### src/rtl/spi_frame_pkg.sv
// Shared types and constants for the SPI frame sequencer.
// Command byte layout: {WR, BURST, ADDR[5:0]}.
package spi_frame_pkg;

  typedef enum logic [1:0] {
    StIdle,
    StWrData,
    StRdData,
    StDone
  } state_e;

  localparam int unsigned CMD_WR    = 7;
  localparam int unsigned CMD_BURST = 6;

  localparam logic [7:0] DONE_BYTE = 8'h00;
  localparam logic [7:0] ERR_BYTE  = 8'hFF;

  function automatic logic in_range(input int unsigned addr, input int unsigned num_regs);
    return addr < num_regs;
  endfunction

endpackage

### src/rtl/spi_frame_ctrl.sv
// SPI transaction sequencer: decodes command + data bytes of each chip-select frame
// into register-file reads and writes, with optional auto-incrementing bursts.
module spi_frame_ctrl
  import spi_frame_pkg::*;
#(
  parameter int unsigned ADDR_W   = 6,
  parameter int unsigned NUM_REGS = 16,
  parameter logic [7:0]  DEV_ID   = 8'hA5
) (
  input  logic              sclk,
  input  logic              rst_n,
  input  logic              i_cs_n,
  input  logic [7:0]        i_rx_byte,
  input  logic              i_rx_valid,
  output logic [7:0]        o_tx_byte,
  output logic [ADDR_W-1:0] o_reg_raddr,
  input  logic [7:0]        i_reg_rdata,
  output logic              o_reg_re,
  output logic [ADDR_W-1:0] o_reg_addr,
  output logic [7:0]        o_reg_wdata,
  output logic              o_reg_we,
  output logic              o_frame_busy,
  output logic              o_addr_err
);

  state_e            r_state, w_state_nxt;
  logic [ADDR_W-1:0] r_addr, w_addr_nxt;
  logic              r_burst, w_burst_nxt;
  logic [7:0]        r_tx_byte, w_tx_nxt;
  logic              r_reg_re, w_re_nxt;
  logic              r_reg_we, w_we_nxt;
  logic [ADDR_W-1:0] r_reg_addr, w_reg_addr_nxt;
  logic [7:0]        r_reg_wdata, w_wdata_nxt;
  logic              r_addr_err, w_err_nxt;

  logic              w_frame_rst_n;
  logic              w_rx;
  logic [ADDR_W-1:0] w_cmd_addr;
  logic [ADDR_W-1:0] w_addr_inc;
  logic [ADDR_W-1:0] w_raddr;

  // Deasserted chip select acts as an asynchronous abort of the frame logic only.
  assign w_frame_rst_n = rst_n & ~i_cs_n;
  assign w_rx          = i_rx_valid & ~i_cs_n;
  assign w_cmd_addr    = i_rx_byte[ADDR_W-1:0];
  assign w_addr_inc    = r_addr + ADDR_W'(1);

  always_comb begin
    w_state_nxt    = r_state;
    w_addr_nxt     = r_addr;
    w_burst_nxt    = r_burst;
    w_tx_nxt       = r_tx_byte;
    w_re_nxt       = 1'b0;
    w_we_nxt       = 1'b0;
    w_reg_addr_nxt = r_reg_addr;
    w_wdata_nxt    = r_reg_wdata;
    w_err_nxt      = r_addr_err;
    w_raddr        = r_addr;

    unique case (r_state)
      StIdle: begin
        if (w_rx) begin
          w_addr_nxt  = w_cmd_addr;
          w_burst_nxt = i_rx_byte[CMD_BURST];
          if (i_rx_byte[CMD_WR]) begin
            w_state_nxt = StWrData;
          end else begin
            // Prefetch so the first data slot already carries the register value.
            w_state_nxt = StRdData;
            w_raddr     = w_cmd_addr;
            if (in_range(32'(w_cmd_addr), NUM_REGS)) begin
              w_tx_nxt = i_reg_rdata;
              w_re_nxt = 1'b1;
            end else begin
              w_tx_nxt  = ERR_BYTE;
              w_err_nxt = 1'b1;
            end
          end
        end
      end

      StWrData: begin
        if (w_rx) begin
          w_reg_addr_nxt = r_addr;
          w_wdata_nxt    = i_rx_byte;
          if (in_range(32'(r_addr), NUM_REGS)) begin
            w_we_nxt = 1'b1;
          end else begin
            w_err_nxt = 1'b1;
          end
          if (r_burst) begin
            w_addr_nxt = w_addr_inc;
          end else begin
            w_state_nxt = StDone;
            w_tx_nxt    = DONE_BYTE;
          end
        end
      end

      StRdData: begin
        if (w_rx) begin
          if (r_burst) begin
            w_addr_nxt = w_addr_inc;
            w_raddr    = w_addr_inc;
            if (in_range(32'(w_addr_inc), NUM_REGS)) begin
              w_tx_nxt = i_reg_rdata;
              w_re_nxt = 1'b1;
            end else begin
              w_tx_nxt  = ERR_BYTE;
              w_err_nxt = 1'b1;
            end
          end else begin
            w_state_nxt = StDone;
            w_tx_nxt    = DONE_BYTE;
          end
        end
      end

      StDone: begin
        w_tx_nxt = DONE_BYTE;
      end

      default: begin
        w_state_nxt = StIdle;
      end
    endcase
  end

  always_ff @(posedge sclk or negedge w_frame_rst_n) begin
    if (!w_frame_rst_n) begin
      r_state   <= StIdle;
      r_addr    <= '0;
      r_burst   <= 1'b0;
      r_tx_byte <= DEV_ID;
      r_reg_re  <= 1'b0;
      r_reg_we  <= 1'b0;
    end else begin
      r_state   <= w_state_nxt;
      r_addr    <= w_addr_nxt;
      r_burst   <= w_burst_nxt;
      r_tx_byte <= w_tx_nxt;
      r_reg_re  <= w_re_nxt;
      r_reg_we  <= w_we_nxt;
    end
  end

  // Error flag and write port survive a frame abort.
  always_ff @(posedge sclk or negedge rst_n) begin
    if (!rst_n) begin
      r_reg_addr  <= '0;
      r_reg_wdata <= '0;
      r_addr_err  <= 1'b0;
    end else begin
      r_reg_addr  <= w_reg_addr_nxt;
      r_reg_wdata <= w_wdata_nxt;
      r_addr_err  <= w_err_nxt;
    end
  end

  assign o_tx_byte    = r_tx_byte;
  assign o_reg_raddr  = w_raddr;
  assign o_reg_re     = r_reg_re;
  assign o_reg_addr   = r_reg_addr;
  assign o_reg_wdata  = r_reg_wdata;
  assign o_reg_we     = r_reg_we;
  assign o_frame_busy = (r_state != StIdle);
  assign o_addr_err   = r_addr_err;

endmodule
### config.mk
export PLATFORM = ihp-sg13g2
export DESIGN_NAME = spi_frame_ctrl
export DESIGN_NICKNAME = d
export VERILOG_FILES = /design/src/rtl/spi_frame_pkg.sv /design/src/rtl/spi_frame_ctrl.sv
export SDC_FILE = /design/constraint.sdc
export NUM_CORES = 1
export LEC_CHECK = 0
export ABC_AREA = 1
export ABC_CLOCK_PERIOD_IN_PS = 1280
export BUFFER_PORTS_ARGS = -buffer_cell sg13g2_buf_2
export CORE_UTILIZATION = 27
export CTS_BUF_LIST = sg13g2_buf_4 sg13g2_buf_8 sg13g2_buf_16
export CTS_CLUSTER_SIZE = 7
export DETAILED_ROUTE_END_ITERATION = 10
export GPL_TIMING_DRIVEN = 0
export SLEW_MARGIN = 20
export SYNTH_ARGS = -nofsm -noshare
export SYNTH_HDL_FRONTEND = slang
export SYNTH_SLANG_ARGS = --single-unit
### constraint.sdc
create_clock -name sclk -period 1.28 [get_ports sclk]
set_input_delay 0.256 -clock sclk [delete_from_list [all_inputs] [get_ports sclk]]
set_output_delay 0.256 -clock sclk [all_outputs]
set_load 0.05 [all_outputs]
==> metrics.txt, run 1 <==
status=complete, but fails checks; failing checks=negative setup slack; max-fanout violation count=0; Worst Skew=6.41 ps; largest fanout on the critical path=4; clock latency at the later pin of the worst-skew pair=220 ps; Post-synth top cells=56 x nand2_1, 34 x dfrbpq_1, 33 x inv_1; NetSw=1.07 mW; Max Cap Viol=0; I/O Buffers=51; Synth top area share=0.480; CP peak stage delay=120 ps; first-pass GRT wire length=13,000 um; n_taps=0; Worst EP arrival=1110 ps; cell area after synthesis=0.00347 mm^2; Worst Setup SP=i_rx_valid; Pwr Density=691 mW/mm^2; CTS Root Cell=buf_4; RSZ-0062 raised after global routing=true; core region area=0.0124 mm^2; nets@finish=394; Starting Density=0.280; routed len/inst=22.6 um; Placer Congestion=0.498; Critical Path RT=1020 ps; final core area utilization=0.394; worst slew pin tran=252 ps; Total Routing Usage GR=0.0534; Cell Count, Final, Fillers Out=378; min-delay src=i_rx_byte[6]; kind of critical path=in -> out; ANT cells=0; clock buffer depth=2; register area share after synthesis=0.480; #FFs+latches synth=34; top cells by area, synth=dfrbpq_1 48%, nand2_1 12%, a21oi_1 6.8%; hold_ws=235 ps; TritonCTS buffer count=9; Synth cell types=23; yosys synthesis warning count=1; most common cell in the synthesized netlist=nand2_1; switching power share of the total=0.319; Worst Setup End Kind=output pin; drc violations=0; CTS sink count=34; Fmax=733 MHz; Top Family by Delay on Critical Path=simple AND/OR/NAND/NOR gates; DR iter-0 viols=159; min-delay worst type=in -> reg; endpoints failing setup=6; die height=148 um; area delta synth->final=40.5%; HPWL after DPL=6190 um; vias in the first global route=1,996; gr ovfl total=0; P_int=2.29 mW; Startpoint Class=primary input; die width=148 um; largest net degree at the start of global routing=9; fillers=804; Synth area leader=dfrbpq_1; fraction of layout cells with a size suffix above 1=0.323; Leakage=495 nW; routed wire length=8550 um; Final period util=1.07; Top FF cell, synth=dfrbpq_1; design area=0.00487 mm^2; vias=2,054; drt pass-1 iters=4; fin. max-slew vios=0; Placed Cells incl. Taps=314; number of cells produced by synthesis=247; post-placement worst setup slack=-260 ps; setup ws final=-85.1 ps; worst r2r src=r_addr[1]; Reg clk slew, reported paths=40 ps; final hold violation count=0; Vias per Instance=5.43; Final Critical Period=1370 ps; Area after DPL=0.00405 mm^2; num rows=29; WP buf/inv=5; H-tree Lvls=3; initial antenna violation count=0; CP Cell Sequence=buf_16, inv_4, nor2_2, nand2_2, buf_1, inv_1, nand3_1, a21oi_1, nand2b_2, buf_8; Slew headroom=0.899; critical path's slowest cell=nand3_1; Mean Syn Cell Area=14.0 um^2; Seq pwr share=0.486; clock share of power=0.155; final antenna-violating net count=0; IO Count=52; die area=0.0220 mm^2; Logic pwr share=0.358; CTS tree=done; Syn Nets=267; Peak VDD IR=8520 uV
through the flow:
step / setup TNS [ps] / total power, mW
after CTS: -353 / 3.34
final: -361 / 3.36
after global routing: -750 / 3.53
after floorplan: -105 / 2.34
after global placement: -10920 / 2.61
after detailed placement: -2650 / 2.67
registers in the layout (all words and copies together), names as in the netlist:
name	count
r_addr	6
r_state	2
o_reg_addr	6
o_tx_byte	8
o_reg_wdata	8
o_reg_we	1
o_reg_re	1
r_burst	1
o_addr_err	1
layout by cell type, fill, tap and decap left out:
cell / netlist / layout
nand2b_1: 2 / 1
xnor2_1: 2 / 2
nor3_2: 0 / 1
nand2_2: 9 / 21
buf_4: 2 / 13
inv_2: 1 / 2
mux2_2: 1 / 1
a221oi_1: 1 / 1
a22oi_1: 8 / 8
dfrbpq_2: 0 / 7
buf_16: 0 / 2
and2_1: 1 / 1
nand2_1: 56 / 44
a21oi_2: 1 / 3
buf_8: 0 / 7
dfrbpq_1: 34 / 27
mux2_1: 5 / 5
buf_1: 3 / 57
nor2b_2: 0 / 1
o21ai_1: 13 / 13
nor2_1: 19 / 18
nor2b_1: 3 / 2
inv_4: 0 / 2
a21oi_1: 26 / 24
nand2b_2: 0 / 1
inv_1: 33 / 36
nand3_1: 17 / 17
buf_2: 2 / 53
nor2_2: 7 / 8
logic make-up (layout without fill, tap and decap cells):
group | after synthesis | count (layout) | share of synthesized area
xor gates and xnor gates | 2 | 2 | 0.00837
and+or+nand+nor | 115 | 115 | 0.270
muxes | 6 | 6 | 0.0319
DFF | 34 | 34 | 0.480
buffers and inverters | 41 | 172 | 0.0738
AOI/OAI and AO/OA | 49 | 49 | 0.135
repair_timing:
item	4_1_cts	5_1_grt
gates resized for setup	47	14
hold buffers	0	0
pin swaps	16	11
setup endpoints to repair	13	26
setup buffers	34	20
cloned	0	0
final cells by class:
class,count,area [um^2],area share
plain buffers,7,83.5,0.0171
inverters,34,200,0.0410
repair buffers,116,1120,0.231
multi-input cells,172,1620,0.333
flip-flops and latches,34,1680,0.345
clock inverters,6,32.7,0.00671
clock buffers,9,131,0.0268
worst reg2reg max path: cells and delay by family, from the launching register on:
kind	cells	stage delay, ps
buffers and inverters	2	290
AND/OR/NAND/NOR	6	440
flip-flops	1	190
XOR/XNOR	1	130
metal layers:
metal,routed length [um],track usage,up-vias
Metal5,8,0,-
Metal4,307,0.000210,2
Metal3,3400,0.0766,47
Metal2,4830,0.145,918
Metal1,-,-,1087
power by group through the flow:
| stage | logic, mW | registers (mW) | clock network, mW |
|---|---|---|---|
| final | 1.21 | 1.64 | 0.522 |
| after global routing | 1.29 | 1.65 | 0.583 |
| after CTS | 1.16 | 1.64 | 0.535 |
| after detailed placement | 1.01 | 1.66 | 0 |
| after global placement | 0.957 | 1.66 | 0 |
| after floorplan | 0.451 | 1.89 | 0 |
final timing paths:
check / to / slack [ps] / cells past startpoint
setup / recovery: o_reg_raddr[5] / -90 / 10
hold / removal: r_burst / 230 / 3
setup reg to reg: o_tx_byte[5] / 110 / 9
hold reg to reg: o_reg_wdata[0] / 290 / 2
max in group asynchronous: o_tx_byte[1] / 160 / 5
min in group asynchronous: o_reg_wdata[1] / 430 / 2
No activity file was read; power rests on OpenSTA's default activity.
==> run 2, diff against run 1 <==
Settings changed: ABC_AREA 1 to default, MAX_ROUTING_LAYER from default to Metal4.
==> run 2 against run 1 <==
  * Largest power group unchanged
  * Critical endpoint unchanged
  * Combinational power decreased by 90%
  * Register-to-register slack got worse by 30 ps
  * Non-clock buffer count decreased by 1
  * The run still ends with negative setup slack unresolved
  * Total power decreased by 41%
  * First-iteration DRC count decreased by 19%
  * Global-route usage increased by 2.8 points
  * Sequential power decreased by 19%
  * Hold slack improved by 4.7 ps
  * Setup slack got worse by 55 ps
  * Clock power increased by 2%
  * Highest routed layer is now Metal4
  * Clock-buffer cell count unchanged
  * Wire length increased by 6.8%
==> metrics.txt, run 2 <==
status=complete, but fails checks; failing checks=negative setup slack; vias=1,947; fillers=816; most common cell in the synthesized netlist=o21ai_1; Synth area leader=dfrbpq_1; endpoints failing setup=6; Worst Setup End Kind=output pin; final antenna-violating net count=0; Leakage=494 nW; largest net degree at the start of global routing=9; Peak VDD IR=2750 uV; #FFs+latches synth=34; max-fanout violation count=0; clock buffer depth=2; Fmax=704 MHz; kind of critical path=reg -> out; Final Critical Period=1420 ps; Worst Skew=4.38 ps; clock latency at the later pin of the worst-skew pair=230 ps; Top FF cell, synth=dfrbpq_1; RSZ-0062 raised after global routing=true; register area share after synthesis=0.488; routed wire length=9130 um; top cells by area, synth=dfrbpq_1 49%, o21ai_1 11%, mux2_1 7.4%; fin. max-slew vios=0; IO Count=52; Reg clk slew, reported paths=40 ps; num rows=29; die area=0.0217 mm^2; Post-synth top cells=41 x o21ai_1, 34 x dfrbpq_1, 17 x nand2_1; Synth top area share=0.488; worst slew pin tran=267 ps; Max Cap Viol=0; worst r2r src=r_addr[2]; vias in the first global route=1,958; I/O Buffers=51; initial antenna violation count=0; critical path's slowest cell=dfrbpq_2; HPWL after DPL=6360 um; H-tree Lvls=3; core region area=0.0123 mm^2; Startpoint Class=register; area delta synth->final=38.0%; nets@finish=353; Slew headroom=0.893; cell area after synthesis=0.00341 mm^2; TritonCTS buffer count=9; CTS sink count=34; DR iter-0 viols=128; n_taps=0; die width=147 um; Starting Density=0.279; ANT cells=0; Final period util=1.11; gr ovfl total=0; setup ws final=-140 ps; commonest non-fill, non-tap cells in the layout=55 x buf_2, 52 x buf_1, 41 x o21ai_1; Synth cell types=30; setup TNS=-617 ps; Total Routing Usage GR=0.0818; number of cells produced by synthesis=212; CP peak stage delay=200 ps; min-delay worst type=in -> reg; CTS tree=done; drc violations=0; Hold EP=o_reg_wdata[2]; routed len/inst=27.1 um; Placer Congestion=0.614; Vias per Instance=5.78; Syn Nets=232; Hold Buf Count CTS=0; Pwr Density=421 mW/mm^2; min-delay src=i_rx_byte[2]; fraction of layout cells with a size suffix above 1=0.318; hold_ws=240 ps; reg2reg end=r_addr[5]; yosys synthesis warning count=1; final hold violation count=0; largest fanout on the critical path=3; CTS Root Cell=buf_4; Critical Path RT=1020 ps; drt pass-1 iters=4; most common cell after layout, fill and taps aside=buf_2; Mean Syn Cell Area=16.1 um^2; first-pass GRT wire length=13,800 um; Reg2Reg Setup Slack=80 ps; reg2reg path depth=8; die height=147 um; cell count of the worst hold path=2; CP Cell Sequence=nand4_1, nor2_2, nand2_2, nand3_1, nand3_1, buf_8; Worst EP arrival=1160 ps; Worst path most repeated cell=nand3_1
run 2: cell types whose count changed in the layout (fill, tap and decap cells not counted), moves of 8 or more:
cell,previous run,this run
nand2_2,21,5
o21ai_1,13,41
mux2_1,5,13
nand2_1,44,12
a21oi_1,24,3
nor2_1,18,10
nand2b_1,1,10
inv_1,36,19
run 2: report_power, final:
group / internal (mW) / switching, mW / total [mW]
clock: 0.271 / 0.263 / 0.535
combinational: 0.0508 / 0.0655 / 0.116
sequential: 1.33 / 0.00252 / 1.33
total: 1.65 / 0.331 / 1.98
run 2: cells by family (layout without fill, tap and decap cells):
kind of cell / count (synthesis) / count (layout) / synth area share
AOI/OAI and AO/OA: 58 / 58 / 0.161
muxes: 16 / 16 / 0.0861
and+or+nand+nor: 76 / 76 / 0.194
buffers and inverters: 27 / 152 / 0.0659
DFF: 34 / 34 / 0.488
xor gates and xnor gates: 1 / 1 / 0.00425
run 2: final cells by class:
class / instances / area (um^2) / area share
clock buffers: 9 / 131 / 0.0277
repair buffers: 114 / 1110 / 0.235
inverters: 15 / 92.5 / 0.0196
clock inverters: 6 / 32.7 / 0.00693
plain buffers: 8 / 85.3 / 0.0181
flip-flops and latches: 34 / 1680 / 0.356
multi-input cells: 151 / 1580 / 0.336
run 2: worst max path at each step:
stage	cells after the start	slack (ps)	end	start
floorplan	5	-40	o_reg_raddr[5]	i_cs_n
global placement	2	-560	o_tx_byte[4]	rst_n
detailed placement	8	-340	o_reg_raddr[4]	r_state[0]
CTS	7	-150	o_reg_raddr[3]	r_burst
global route	6	-210	o_reg_raddr[5]	r_addr[2]
finish	6	-140	o_reg_raddr[5]	r_addr[2]
run 2: worst max-delay path: cells and delay by family, from the launching register on:
family / cells / cell delay [ps]
DFF: 1 / 200
buffers and inverters: 1 / 130
and+or+nand+nor: 5 / 610
run 2: timing repair:
action,CTS,global route
endpoints found under the setup margin,26,29
setup buffers,41,18
resized for setup,48,8
gates cloned,0,0
pin swaps,18,12
run 2: routing by layer:
metal,wire length [um],vias up,GRT usage
Metal5,0,-,-
Metal4,299,0,0.00297
Metal3,3690,65,0.0863
Metal2,5140,873,0.155
Metal1,-,1009,-
run 2: per-stage QoR:
step / power (mW) / setup slack, ps / util / std cells / cell area (um^2)
6_report: 1.98 / -140 / 0.384 / 337 / 4710
4_1_cts: 2.00 / -150 / 0.378 / 329 / 4640
3_5_place_dp: 1.44 / -343 / 0.328 / 280 / 4020
3_3_place_gp: 1.44 / -564 / 0.318 / 263 / 3890
5_1_grt: 2.07 / -214 / 0.384 / 337 / 4710
2_1_floorplan: 1.39 / -40.5 / - / 212 / 3430
